File: config.mk
export PLATFORM = ihp-sg13g2
export DESIGN_NAME = fetch_load_ctrl_flat
export DESIGN_NICKNAME = d
export VERILOG_FILES = /design/src/rtl/fetch_load_ctrl_if.sv /design/src/rtl/fetch_load_ctrl.sv /design/src/flat_wrapper.sv
export SDC_FILE = /design/constraint.sdc
export NUM_CORES = 1
export LEC_CHECK = 0
export BUFFER_PORTS_ARGS = -buffer_cell sg13g2_buf_2
export CORE_AREA = 18 18 81 84
export CTS_BUF_LIST = sg13g2_buf_16
export DETAILED_ROUTE_END_ITERATION = 10
export DIE_AREA = 0 0 99 102
export GPL_ROUTABILITY_DRIVEN = 1
export GPL_TIMING_DRIVEN = 0
export PLACE_DENSITY = 0.75
export SLEW_MARGIN = 15
export SYNTH_ARGS = -nofsm -noshare
export SYNTH_HDL_FRONTEND = slang
export SYNTH_SLANG_ARGS = --single-unit
File: constraint.sdc
create_clock -name Clk -period 0.9 [get_ports Clk]
set_clock_uncertainty 0.1 [all_clocks]
set_input_delay 0.045 -clock Clk [delete_from_list [all_inputs] [get_ports Clk]]
set_output_delay 0.045 -clock Clk [all_outputs]
set_load 0.03 [all_outputs]
File: src/rtl/fetch_load_ctrl_if.sv
// Bus bundle between the fetch/load controller, the program loader, the core
// fetch port and the instruction memory.
interface fetch_load_ctrl_if #(
   parameter int ADDR_W = 4
);
   logic              Load_Start;
   logic              Load_Valid;
   logic [7:0]        Load_Data;
   logic              Load_Ready;
   logic              Load_Done;
   logic              Fetch_Req;
   logic [7:0]        Fetch_PC;
   logic              Fetch_Ready;
   logic              Fetch_Valid;
   logic [7:0]        Fetch_Instr;
   logic              Fetch_Err;
   logic [ADDR_W-1:0] Mem_Addr;
   logic [7:0]        Mem_WData;
   logic              Mem_WE;
   logic [7:0]        Mem_RData;
   logic [ADDR_W:0]   Prog_Len;
   logic [1:0]        State;

   modport slave (
      input  Load_Start, Load_Valid, Load_Data, Load_Done,
      input  Fetch_Req, Fetch_PC, Mem_RData,
      output Load_Ready, Fetch_Ready, Fetch_Valid, Fetch_Instr, Fetch_Err,
      output Mem_Addr, Mem_WData, Mem_WE, Prog_Len, State
   );

   modport master (
      output Load_Start, Load_Valid, Load_Data, Load_Done,
      output Fetch_Req, Fetch_PC, Mem_RData,
      input  Load_Ready, Fetch_Ready, Fetch_Valid, Fetch_Instr, Fetch_Err,
      input  Mem_Addr, Mem_WData, Mem_WE, Prog_Len, State
   );
endinterface

File: src/rtl/fetch_load_ctrl.sv
// Program loader / instruction fetch controller in front of a combinational-read memory.
// Optional macro IMEM_BOUNDS_CHECK_EN: fetches at or beyond Prog_Len return 8'h00 with Fetch_Err.
module fetch_load_ctrl #(
   parameter int DEPTH  = 16,
   parameter int ADDR_W = 4
) (
   input  logic                Clk,
   input  logic                Reset_n,
   fetch_load_ctrl_if.slave    bus
);
   typedef enum logic [1:0] {
      ST_IDLE = 2'b00,
      ST_LOAD = 2'b01,
      ST_RUN  = 2'b10
   } state_t;

   localparam logic [ADDR_W:0] LAST_LEN = (ADDR_W+1)'(DEPTH - 1);
   localparam logic [ADDR_W:0] LEN_ONE  = (ADDR_W+1)'(1);

   state_t            state_r;
   logic [ADDR_W:0]   prog_len_r;
   logic              fetch_valid_r;
   logic [7:0]        fetch_instr_r;
   logic              fetch_err_r;

   logic              load_ready_s;
   logic              write_s;
   logic              fetch_ready_s;
   logic              fetch_acc_s;
   logic              oob_s;
   logic [7:0]        fetch_data_s;
   logic [ADDR_W-1:0] mem_addr_s;
   logic              unused_pc_s;

   assign unused_pc_s = &{1'b0, bus.Fetch_PC[7:ADDR_W]};

   // Handshake decode, memory port steering and fetch data selection
   always_comb begin
      load_ready_s  = (state_r == ST_LOAD) && !bus.Load_Start;
      write_s       = load_ready_s && bus.Load_Valid;
      fetch_ready_s = (state_r == ST_RUN) && !bus.Load_Start;
      fetch_acc_s   = fetch_ready_s && bus.Fetch_Req;
      mem_addr_s    = bus.Fetch_PC[ADDR_W-1:0];
      if (write_s) begin
         mem_addr_s = prog_len_r[ADDR_W-1:0];
      end else begin
         mem_addr_s = bus.Fetch_PC[ADDR_W-1:0];
      end
`ifdef IMEM_BOUNDS_CHECK_EN
      oob_s = (bus.Fetch_PC >= 8'(prog_len_r));
      if (oob_s) begin
         fetch_data_s = 8'h00;
      end else begin
         fetch_data_s = bus.Mem_RData;
      end
`else
      oob_s        = 1'b0;
      fetch_data_s = bus.Mem_RData;
`endif
   end

   // Mode FSM, load byte counter and registered fetch response
   always_ff @(posedge Clk or negedge Reset_n) begin
      if (!Reset_n) begin
         state_r       <= ST_IDLE;
         prog_len_r    <= {(ADDR_W+1){1'b0}};
         fetch_valid_r <= 1'b0;
         fetch_instr_r <= 8'h00;
         fetch_err_r   <= 1'b0;
      end else if (bus.Load_Start) begin
         // A new load preempts everything, including a fetch presented this cycle
         state_r       <= ST_LOAD;
         prog_len_r    <= {(ADDR_W+1){1'b0}};
         fetch_valid_r <= 1'b0;
         fetch_err_r   <= 1'b0;
      end else begin
         fetch_valid_r <= fetch_acc_s;
         fetch_err_r   <= fetch_acc_s && oob_s;
         if (fetch_acc_s) begin
            fetch_instr_r <= fetch_data_s;
         end
         case (state_r)
            ST_IDLE: state_r <= ST_IDLE;
            ST_LOAD: begin
               if (write_s) begin
                  prog_len_r <= prog_len_r + LEN_ONE;
               end
               if (bus.Load_Done || (write_s && (prog_len_r == LAST_LEN))) begin
                  state_r <= ST_RUN;
               end
            end
            ST_RUN:  state_r <= ST_RUN;
            default: state_r <= ST_IDLE;
         endcase
      end
   end

   assign bus.Load_Ready  = load_ready_s;
   assign bus.Fetch_Ready = fetch_ready_s;
   assign bus.Fetch_Valid = fetch_valid_r;
   assign bus.Fetch_Instr = fetch_instr_r;
   assign bus.Fetch_Err   = fetch_err_r;
   assign bus.Mem_Addr    = mem_addr_s;
   assign bus.Mem_WData   = bus.Load_Data;
   assign bus.Mem_WE      = write_s;
   assign bus.Prog_Len    = prog_len_r;
   assign bus.State       = state_r;
endmodule

File: src/flat_wrapper.sv
// flat-port wrapper written by rule: the top's interface ports become plain ports
module fetch_load_ctrl_flat 
#(
   parameter int DEPTH  = 16,
   parameter int ADDR_W = 4
)
  (Clk, Reset_n, bus_Load_Start, bus_Load_Valid, bus_Load_Data, bus_Load_Done, bus_Fetch_Req, bus_Fetch_PC, bus_Mem_RData, bus_Load_Ready, bus_Fetch_Ready, bus_Fetch_Valid, bus_Fetch_Instr, bus_Fetch_Err, bus_Mem_Addr, bus_Mem_WData, bus_Mem_WE, bus_Prog_Len, bus_State);
  fetch_load_ctrl_if #(.ADDR_W(ADDR_W)) bus_i ();
  input  logic Clk;
  input  logic Reset_n;
  input wire logic [$bits(bus_i.Load_Start)-1:0] bus_Load_Start;
  input wire logic [$bits(bus_i.Load_Valid)-1:0] bus_Load_Valid;
  input wire logic [$bits(bus_i.Load_Data)-1:0] bus_Load_Data;
  input wire logic [$bits(bus_i.Load_Done)-1:0] bus_Load_Done;
  input wire logic [$bits(bus_i.Fetch_Req)-1:0] bus_Fetch_Req;
  input wire logic [$bits(bus_i.Fetch_PC)-1:0] bus_Fetch_PC;
  input wire logic [$bits(bus_i.Mem_RData)-1:0] bus_Mem_RData;
  output wire logic [$bits(bus_i.Load_Ready)-1:0] bus_Load_Ready;
  output wire logic [$bits(bus_i.Fetch_Ready)-1:0] bus_Fetch_Ready;
  output wire logic [$bits(bus_i.Fetch_Valid)-1:0] bus_Fetch_Valid;
  output wire logic [$bits(bus_i.Fetch_Instr)-1:0] bus_Fetch_Instr;
  output wire logic [$bits(bus_i.Fetch_Err)-1:0] bus_Fetch_Err;
  output wire logic [$bits(bus_i.Mem_Addr)-1:0] bus_Mem_Addr;
  output wire logic [$bits(bus_i.Mem_WData)-1:0] bus_Mem_WData;
  output wire logic [$bits(bus_i.Mem_WE)-1:0] bus_Mem_WE;
  output wire logic [$bits(bus_i.Prog_Len)-1:0] bus_Prog_Len;
  output wire logic [$bits(bus_i.State)-1:0] bus_State;
  assign bus_i.Load_Start = bus_Load_Start;
  assign bus_i.Load_Valid = bus_Load_Valid;
  assign bus_i.Load_Data = bus_Load_Data;
  assign bus_i.Load_Done = bus_Load_Done;
  assign bus_i.Fetch_Req = bus_Fetch_Req;
  assign bus_i.Fetch_PC = bus_Fetch_PC;
  assign bus_i.Mem_RData = bus_Mem_RData;
  assign bus_Load_Ready = bus_i.Load_Ready;
  assign bus_Fetch_Ready = bus_i.Fetch_Ready;
  assign bus_Fetch_Valid = bus_i.Fetch_Valid;
  assign bus_Fetch_Instr = bus_i.Fetch_Instr;
  assign bus_Fetch_Err = bus_i.Fetch_Err;
  assign bus_Mem_Addr = bus_i.Mem_Addr;
  assign bus_Mem_WData = bus_i.Mem_WData;
  assign bus_Mem_WE = bus_i.Mem_WE;
  assign bus_Prog_Len = bus_i.Prog_Len;
  assign bus_State = bus_i.State;
  fetch_load_ctrl #(.DEPTH(DEPTH), .ADDR_W(ADDR_W)) u_core (.Clk(Clk), .Reset_n(Reset_n), .bus(bus_i));
endmodule
==> summary.txt, run 1 <==
STA
  • Fin. Hold Viols: 0
  • Unrepaired setup endpoints after global routing: true
  • Hold_ws: 0.00969 ns
  • Actual slew at the worst max-slew pin: 0.227 ns
  • Final Max Slew Viols: 0
  • Fin crit share: 117%
  • Final min period: about 1.1 ns
  • Setup tns final: -2.12 ns
  • Final WS setup: -0.152 ns
  • F_max: between 900 and 1000 MHz
  • Max-fanout violation count: 0
  • Finish-stage setup viols: 20
  • Max_slew headroom: about nine tenths

Synthesis
  • Seq/Total Area, Yosys: 54.9%
  • Syn Area/Cell: 18.8 sq um
  • Cell variety after synth: 18
  • Synthesis warning total: 1
  • Seq cells post-synth: 16
  • Syn_nets: 106
  • Mapped Area: 1430 sq um
  • Mapped Cells: 76

Setup path
  • Crit path DAT: about 0.9 ns
  • CP peak stage delay: roughly 0.21 ns
  • Worst Path Buf+Inv: 1
  • CP delay by family, top: simple AND/OR/NAND/NOR gates
  • Worst Path Required: 0.75 ns
  • Crit path max fanout: 4
  • Crit end category: output port
  • Crit path cell chain: nand3b_1, nor2_2, mux2_2, buf_4
  • Critical Path Slowest Stage Cell: mux2_2
  • Crit Path Category: flop to output port
  • Worst setup SP type: flop

Final layout
  • Final Non-Filler Cells: 155
  • Share of layout cells above drive strength 1: a little under half
  • Ant diodes: 0
  • Area growth from synthesis to layout: 68.9%
  • Final net count: 184
  • Final Core Density: 60.1%

Status
  • Status: finished with violations
  • Failing checks: negative setup slack

Route
  • Number of remaining DRC errors: 0
  • Vias per std cell: 4.95
  • Via count: 767
  • DRT Pass-1 Iters: 4
  • Total Wirelength: between 3000 and 4000 microns
  • Routed Antenna Nets: 0
  • Wire length per cell: between 20 and 30 microns
  • Drt first-iter violations: 30

Floorplanning
  • Total core area: 4010 sq um
  • Full die area: 10100 sq um
  • Die X: 99 microns
  • TAP cells: 0
  • Num rows: 17
  • Initial Util: 35.6%
  • Die Ht: 102 microns
  • Ports: 62

Global route
  • Vias in the first global route: 824
  • Initial antenna violation count: 0
  • Largest net degree at the start of global routing: 9
  • First-pass GRT wire length: between 6000 and 7000 microns
  • Total track usage: 5.56%
  • Congestion Overflow GR: 0

Power
  • Pleak: 121 nW
  • PD cells: about 1100 nW/um^2
  • Max IR drop VDD: 13600 uV

Placed design
  • Dpl hpwl: 2910 microns
  • Port Buffers: between 40 and 50
  • Gpl congestion: 0.547
  • Placed cells: between 100 and 150

CTS
  • CTS HTree Levels: 2
  • CTS sink cnt: 16
  • Clk slew on worst S/H paths: around 0.020 ns
  • Max Buffers Root-to-Sink: 2
  • CTS Buf Count: 5
  • CTS tree: built
  • Clk Latency, worst-skew pair: roughly 0.13 ns
  • Root Driver: buf_16

Run
  • MaxCap Viol Count: 0

Min path
  • Hold Crit Class: input pin to flop
==> routing by layer <==
layer	track usage, %	share of wire, %	wire length [microns]	vias up
Metal3	9.29	49	1900	8
Metal5	0	0	0	-
Metal2	13.3	50	1940	346
Metal4	0	0.90	35	0
Metal1	-	-	-	413
==> area by class of cell <==
cell class	instances	area, sq um
fillers	208	1600
repair buffers	71	695
clock inverters	3	16.3
inverters	7	38.1
plain buffers	11	81.6
flip-flops and latches	16	793
tie cells	1	7.26
multi-input cells	41	553
clock buffers	5	227
==> synthesized netlist by cell type <==
library cell  number  area share (%)
nand3b_1           2             1.8
nor2b_1            1            0.64
dfrbpq_1          16              55
inv_1              7             2.7
xor2_1             1             1.0
nand4_1            1            0.76
nand2b_1           2             1.3
nand2_1            2             1.0
nor2_2             1            0.76
buf_2              1            0.64
o21ai_1            4             2.5
buf_1             10             5.1
nor4_1             1            0.76
nor3_1             4             2.5
or4_1              1             1.0
tielo              1            0.51
mux2_1            15              19
nor2_1             6             3.0
==> metrics by stage <==
stage | power (mW) | setup WS [ns] | instance area (sq um)
4_1_cts | 2.67 | -0.151 | 2340
2_1_floorplan | 1.39 | -0.177 | 1450
6_report | 2.68 | -0.152 | 2410
3_3_place_gp | 1.55 | -0.156 | 1880
3_5_place_dp | 1.56 | -0.216 | 1910
5_1_grt | 2.77 | -0.236 | 2410
==> cells in the final DEF, fill, tap and decap left out <==
cell / synthesis / layout
dfrbpq_2: 0 / 5
nor2b_1: 1 / 1
mux2_1: 15 / 12
buf_1: 10 / 25
inv_1: 7 / 10
or4_1: 1 / 1
buf_16: 0 / 5
nand2b_2: 0 / 1
nor4_1: 1 / 1
nor2_1: 6 / 5
nand2b_1: 2 / 1
xor2_1: 1 / 1
buf_2: 1 / 50
nor2_2: 1 / 2
dfrbpq_1: 16 / 11
buf_8: 0 / 4
nand2_1: 2 / 2
dlygate4sd3_1: 0 / 2
tielo: 1 / 1
nand3b_1: 2 / 2
nor3_1: 4 / 1
mux2_2: 0 / 3
o21ai_1: 4 / 4
buf_4: 0 / 1
nor3_2: 0 / 3
nand4_1: 1 / 1
==> final timing paths <==
check                                                from                         to  slack (ns)  cells past startpoint
worst max-delay path                  u_core.bus.State[1]            bus_Mem_Addr[1]       -0.15                      4
worst min-delay path                     bus_Mem_RData[3]  u_core.bus.Fetch_Instr[3]        0.01                      2
worst max register to register        u_core.bus.State[1]  u_core.bus.Fetch_Instr[6]       -0.13                      6
worst min register to register  u_core.bus.Fetch_Instr[5]  u_core.bus.Fetch_Instr[5]        0.22                      1
max in group asynchronous                         Reset_n     u_core.bus.Prog_Len[1]        0.19                      3
min in group asynchronous                         Reset_n  u_core.bus.Fetch_Instr[5]        0.22                      2
==> where the power goes <==
group / total [mW] / internal, mW / switching, mW
sequential: 1.14 / 1.11 / 0.0350
clock: 1.07 / 0.817 / 0.257
combinational: 0.460 / 0.206 / 0.254
==> kinds of logic (layout without fill, tap and decap cells) <==
kind of cell           count (synthesis)  count (layout)  share of synthesized area, %
other                                  1               1                         0.508
flip-flops                            16              16                          54.9
AO/OA/AOI/OAI                          4               4                          2.54
buffers and inverters                 18              97                          8.39
AND/OR/NAND/NOR                       21              21                          13.6
XOR/XNOR                               1               1                          1.02
multiplexers                          15              15                          19.1
==> registers in the layout, summed over array words and instances, names as in the netlist <==
register	flops
u_core.bus.Fetch_Instr	8
u_core.bus.Prog_Len	5
u_core.bus.State	2
u_core.bus.Fetch_Valid	1
==> timing repair <==
action                                  4_1_cts  5_1_grt
endpoints found under the hold margin         2        0
pin swaps                                     7        1
hold buffers                                  2        0
endpoints found under the setup margin       18       22
gates resized for setup                      11        6
setup buffers                                13        4
Power figures use the tool's default switching activity.
==> inputs of run 2 (changes only) <==
- SETUP_SLACK_MARGIN: default -> 0.15
==> run 2 against run 1 <==
The flow still finishes with violations (negative setup slack). Worst setup slack improved by 0.0011 ns. Clock-buffer cell count unchanged. Sequential power about the same. First-iteration DRC count increased by 100%. Combinational power increased by 4%. Register-to-register slack about the same. Hold slack got worse by 0.0044 ns. Fmax increased by 0.10%. Global-route usage unchanged. Critical path type unchanged. Critical endpoint unchanged.
==> summary.txt, run 2 (synthesized netlist as in run 1, its figures left out) <==
Status
  • Status: finished with violations
  • Failing checks: negative setup slack

Final layout
  • Post-Layout Inst Area: 2490 sq um
  • Share of layout cells above drive strength 1: 51.7%
  • Final Core Density: 62.1%
  • Fillcell total: between 200 and 250
  • Largest register FFs: 8
  • Commonest cells after routing, fill and taps aside: buf_2 (46), buf_1 (20), mux2_1 (12)
  • Ant diodes: 0
  • Area growth from synthesis to layout: 74.3%
  • Final net count: 180
  • Commonest non-fill, non-tap cell in the layout: buf_2

Floorplanning
  • Num rows: 17
  • Ports: 62
  • Total core area: 4010 sq um
  • Initial Util: between 30% and 40%
  • TAP cells: 0
  • Die Ht: 102 microns
  • Die X: 99 microns
  • Full die area: 10100 sq um

Setup path
  • CP peak stage delay: between 0.15 and 0.2 ns
  • Crit path DAT: roughly 0.91 ns
  • Worst Path Buf+Inv: 2
  • Crit path max fanout: 4
  • Crit end category: output port
  • Most used cell, CP: buf_8
  • CP delay by family, top: simple AND/OR/NAND/NOR gates
  • Critical Path Slowest Stage Cell: mux2_2
  • R2r setup slk: -0.14 ns
  • Crit Path Category: flop to output port
  • Worst setup SP type: flop
  • Worst Path Required: 0.75 ns
  • Crit path cell chain: nand3b_1, nor2_2, buf_8, mux2_2, buf_8

Min path
  • Hold Crit Class: input pin to flop

Power
  • Sw frac: just over 20%
  • PD cells: around 1100 nW/um^2
  • Pleak: between 100 and 150 nW
  • Combinational share of power: 17.7%
  • Power Internal: 2.15 mW
  • Total power: between 2 and 3 mW
  • Clock share of power: 39.9%
  • Sequential power share: 42.4%
  • NetSw: 0.552 mW
  • Max IR drop VDD: 3190 uV

STA
  • Fin. Hold Viols: 0
  • Max-fanout violation count: 0
  • Final Max Slew Viols: 0
  • Max_slew headroom: 91.2%
  • Setup tns final: -2.00 ns
  • Final min period: between 1 and 1.5 ns
  • Actual slew at the worst max-slew pin: between 0.2 and 0.25 ns
  • Finish-stage setup viols: 19
  • Fin crit share: 117%
  • Unrepaired setup endpoints after global routing: true
  • Final WS setup: -0.151 ns
  • F_max: roughly 950 MHz

Route
  • Routed Antenna Nets: 0
  • Number of remaining DRC errors: 0
  • Via count: 730
  • Vias per std cell: 4.83
  • Drt first-iter violations: 60
  • Total Wirelength: ~3900 microns
  • DRT Pass-1 Iters: 4
  • Wire length per cell: around 26 microns

Global route
  • First-pass GRT wire length: between 5000 and 6000 microns
  • Total track usage: 5.56%
  • Vias in the first global route: 810
  • Initial antenna violation count: 0
  • Congestion Overflow GR: 0
  • Largest net degree at the start of global routing: 9

Placed design
  • Port Buffers: 48
  • Place WS: -0.212 ns
  • Area post-placement: 1910 sq um
  • Dpl hpwl: 2940 microns
  • Gpl congestion: ~0.55

CTS
  • CTS sink cnt: 16
  • Root Driver: buf_16
  • CTS HTree Levels: 2
  • Clk slew on worst S/H paths: 0.02 ns
  • Clk Latency, worst-skew pair: 0.13 ns
  • CTS tree: built
  • CTS Buf Count: 5
  • Max Buffers Root-to-Sink: 2

Run
  • MaxCap Viol Count: 0
-- run 2: through the flow --
step,hold WS [ns],std cells
after floorplan,0.0420,76
after global placement,0.135,124
after detailed placement,0.111,128
after CTS,0.00253,150
after global routing,0.00208,151
final,0.00534,151
-- run 2: layout make-up --
class	count	area [sq um]	area share, %
timing repair buffer	67	753	30.2
clock inverter	3	16.3	0.656
multi-input combinational	41	572	23.0
sequential	16	793	31.9
clock buffer	5	227	9.11
tie	1	7.26	0.292
inverter	7	39.9	1.60
buffer	11	81.6	3.28
-- run 2: power by group through the flow --
stage / clock network (mW) / logic, mW / registers, mW
3_3_place_gp: 0 / 0.400 / 1.15
5_1_grt: 1.13 / 0.509 / 1.16
2_1_floorplan: 0 / 0.138 / 1.25
6_report: 1.08 / 0.477 / 1.14
3_5_place_dp: 0 / 0.407 / 1.15
4_1_cts: 1.09 / 0.468 / 1.15
-- run 2: worst paths after layout --
kind | from | endpoint | cells after the start
min in group asynchronous | Reset_n | u_core.bus.State[0] | 2
max reg2reg | u_core.bus.State[0] | u_core.bus.Fetch_Instr[0] | 5
min | bus_Mem_RData[1] | u_core.bus.Fetch_Instr[1] | 2
max in group asynchronous | Reset_n | u_core.bus.Prog_Len[1] | 3
min reg2reg | u_core.bus.Fetch_Instr[6] | u_core.bus.Fetch_Instr[6] | 1
max | u_core.bus.State[1] | bus_Mem_Addr[1] | 5
-- run 2: timing repair --
item | CTS | global route
cloned | 0 | 0
endpoints found under the hold margin | 2 | 0
pin swaps | 2 | 1
resized for setup | 21 | 6
endpoints found under the setup margin | 22 | 27
setup buffers | 12 | 1
hold buffers | 2 | 0
-- run 2: metal layers --
layer | vias to the layer above | track usage (%) | wire length [microns]
Metal3 | 4 | 8.70 | 1860
Metal2 | 321 | 14.1 | 2010
Metal4 | 0 | 0 | 15
Metal1 | 405 | - | -
Metal5 | - | 0 | 0
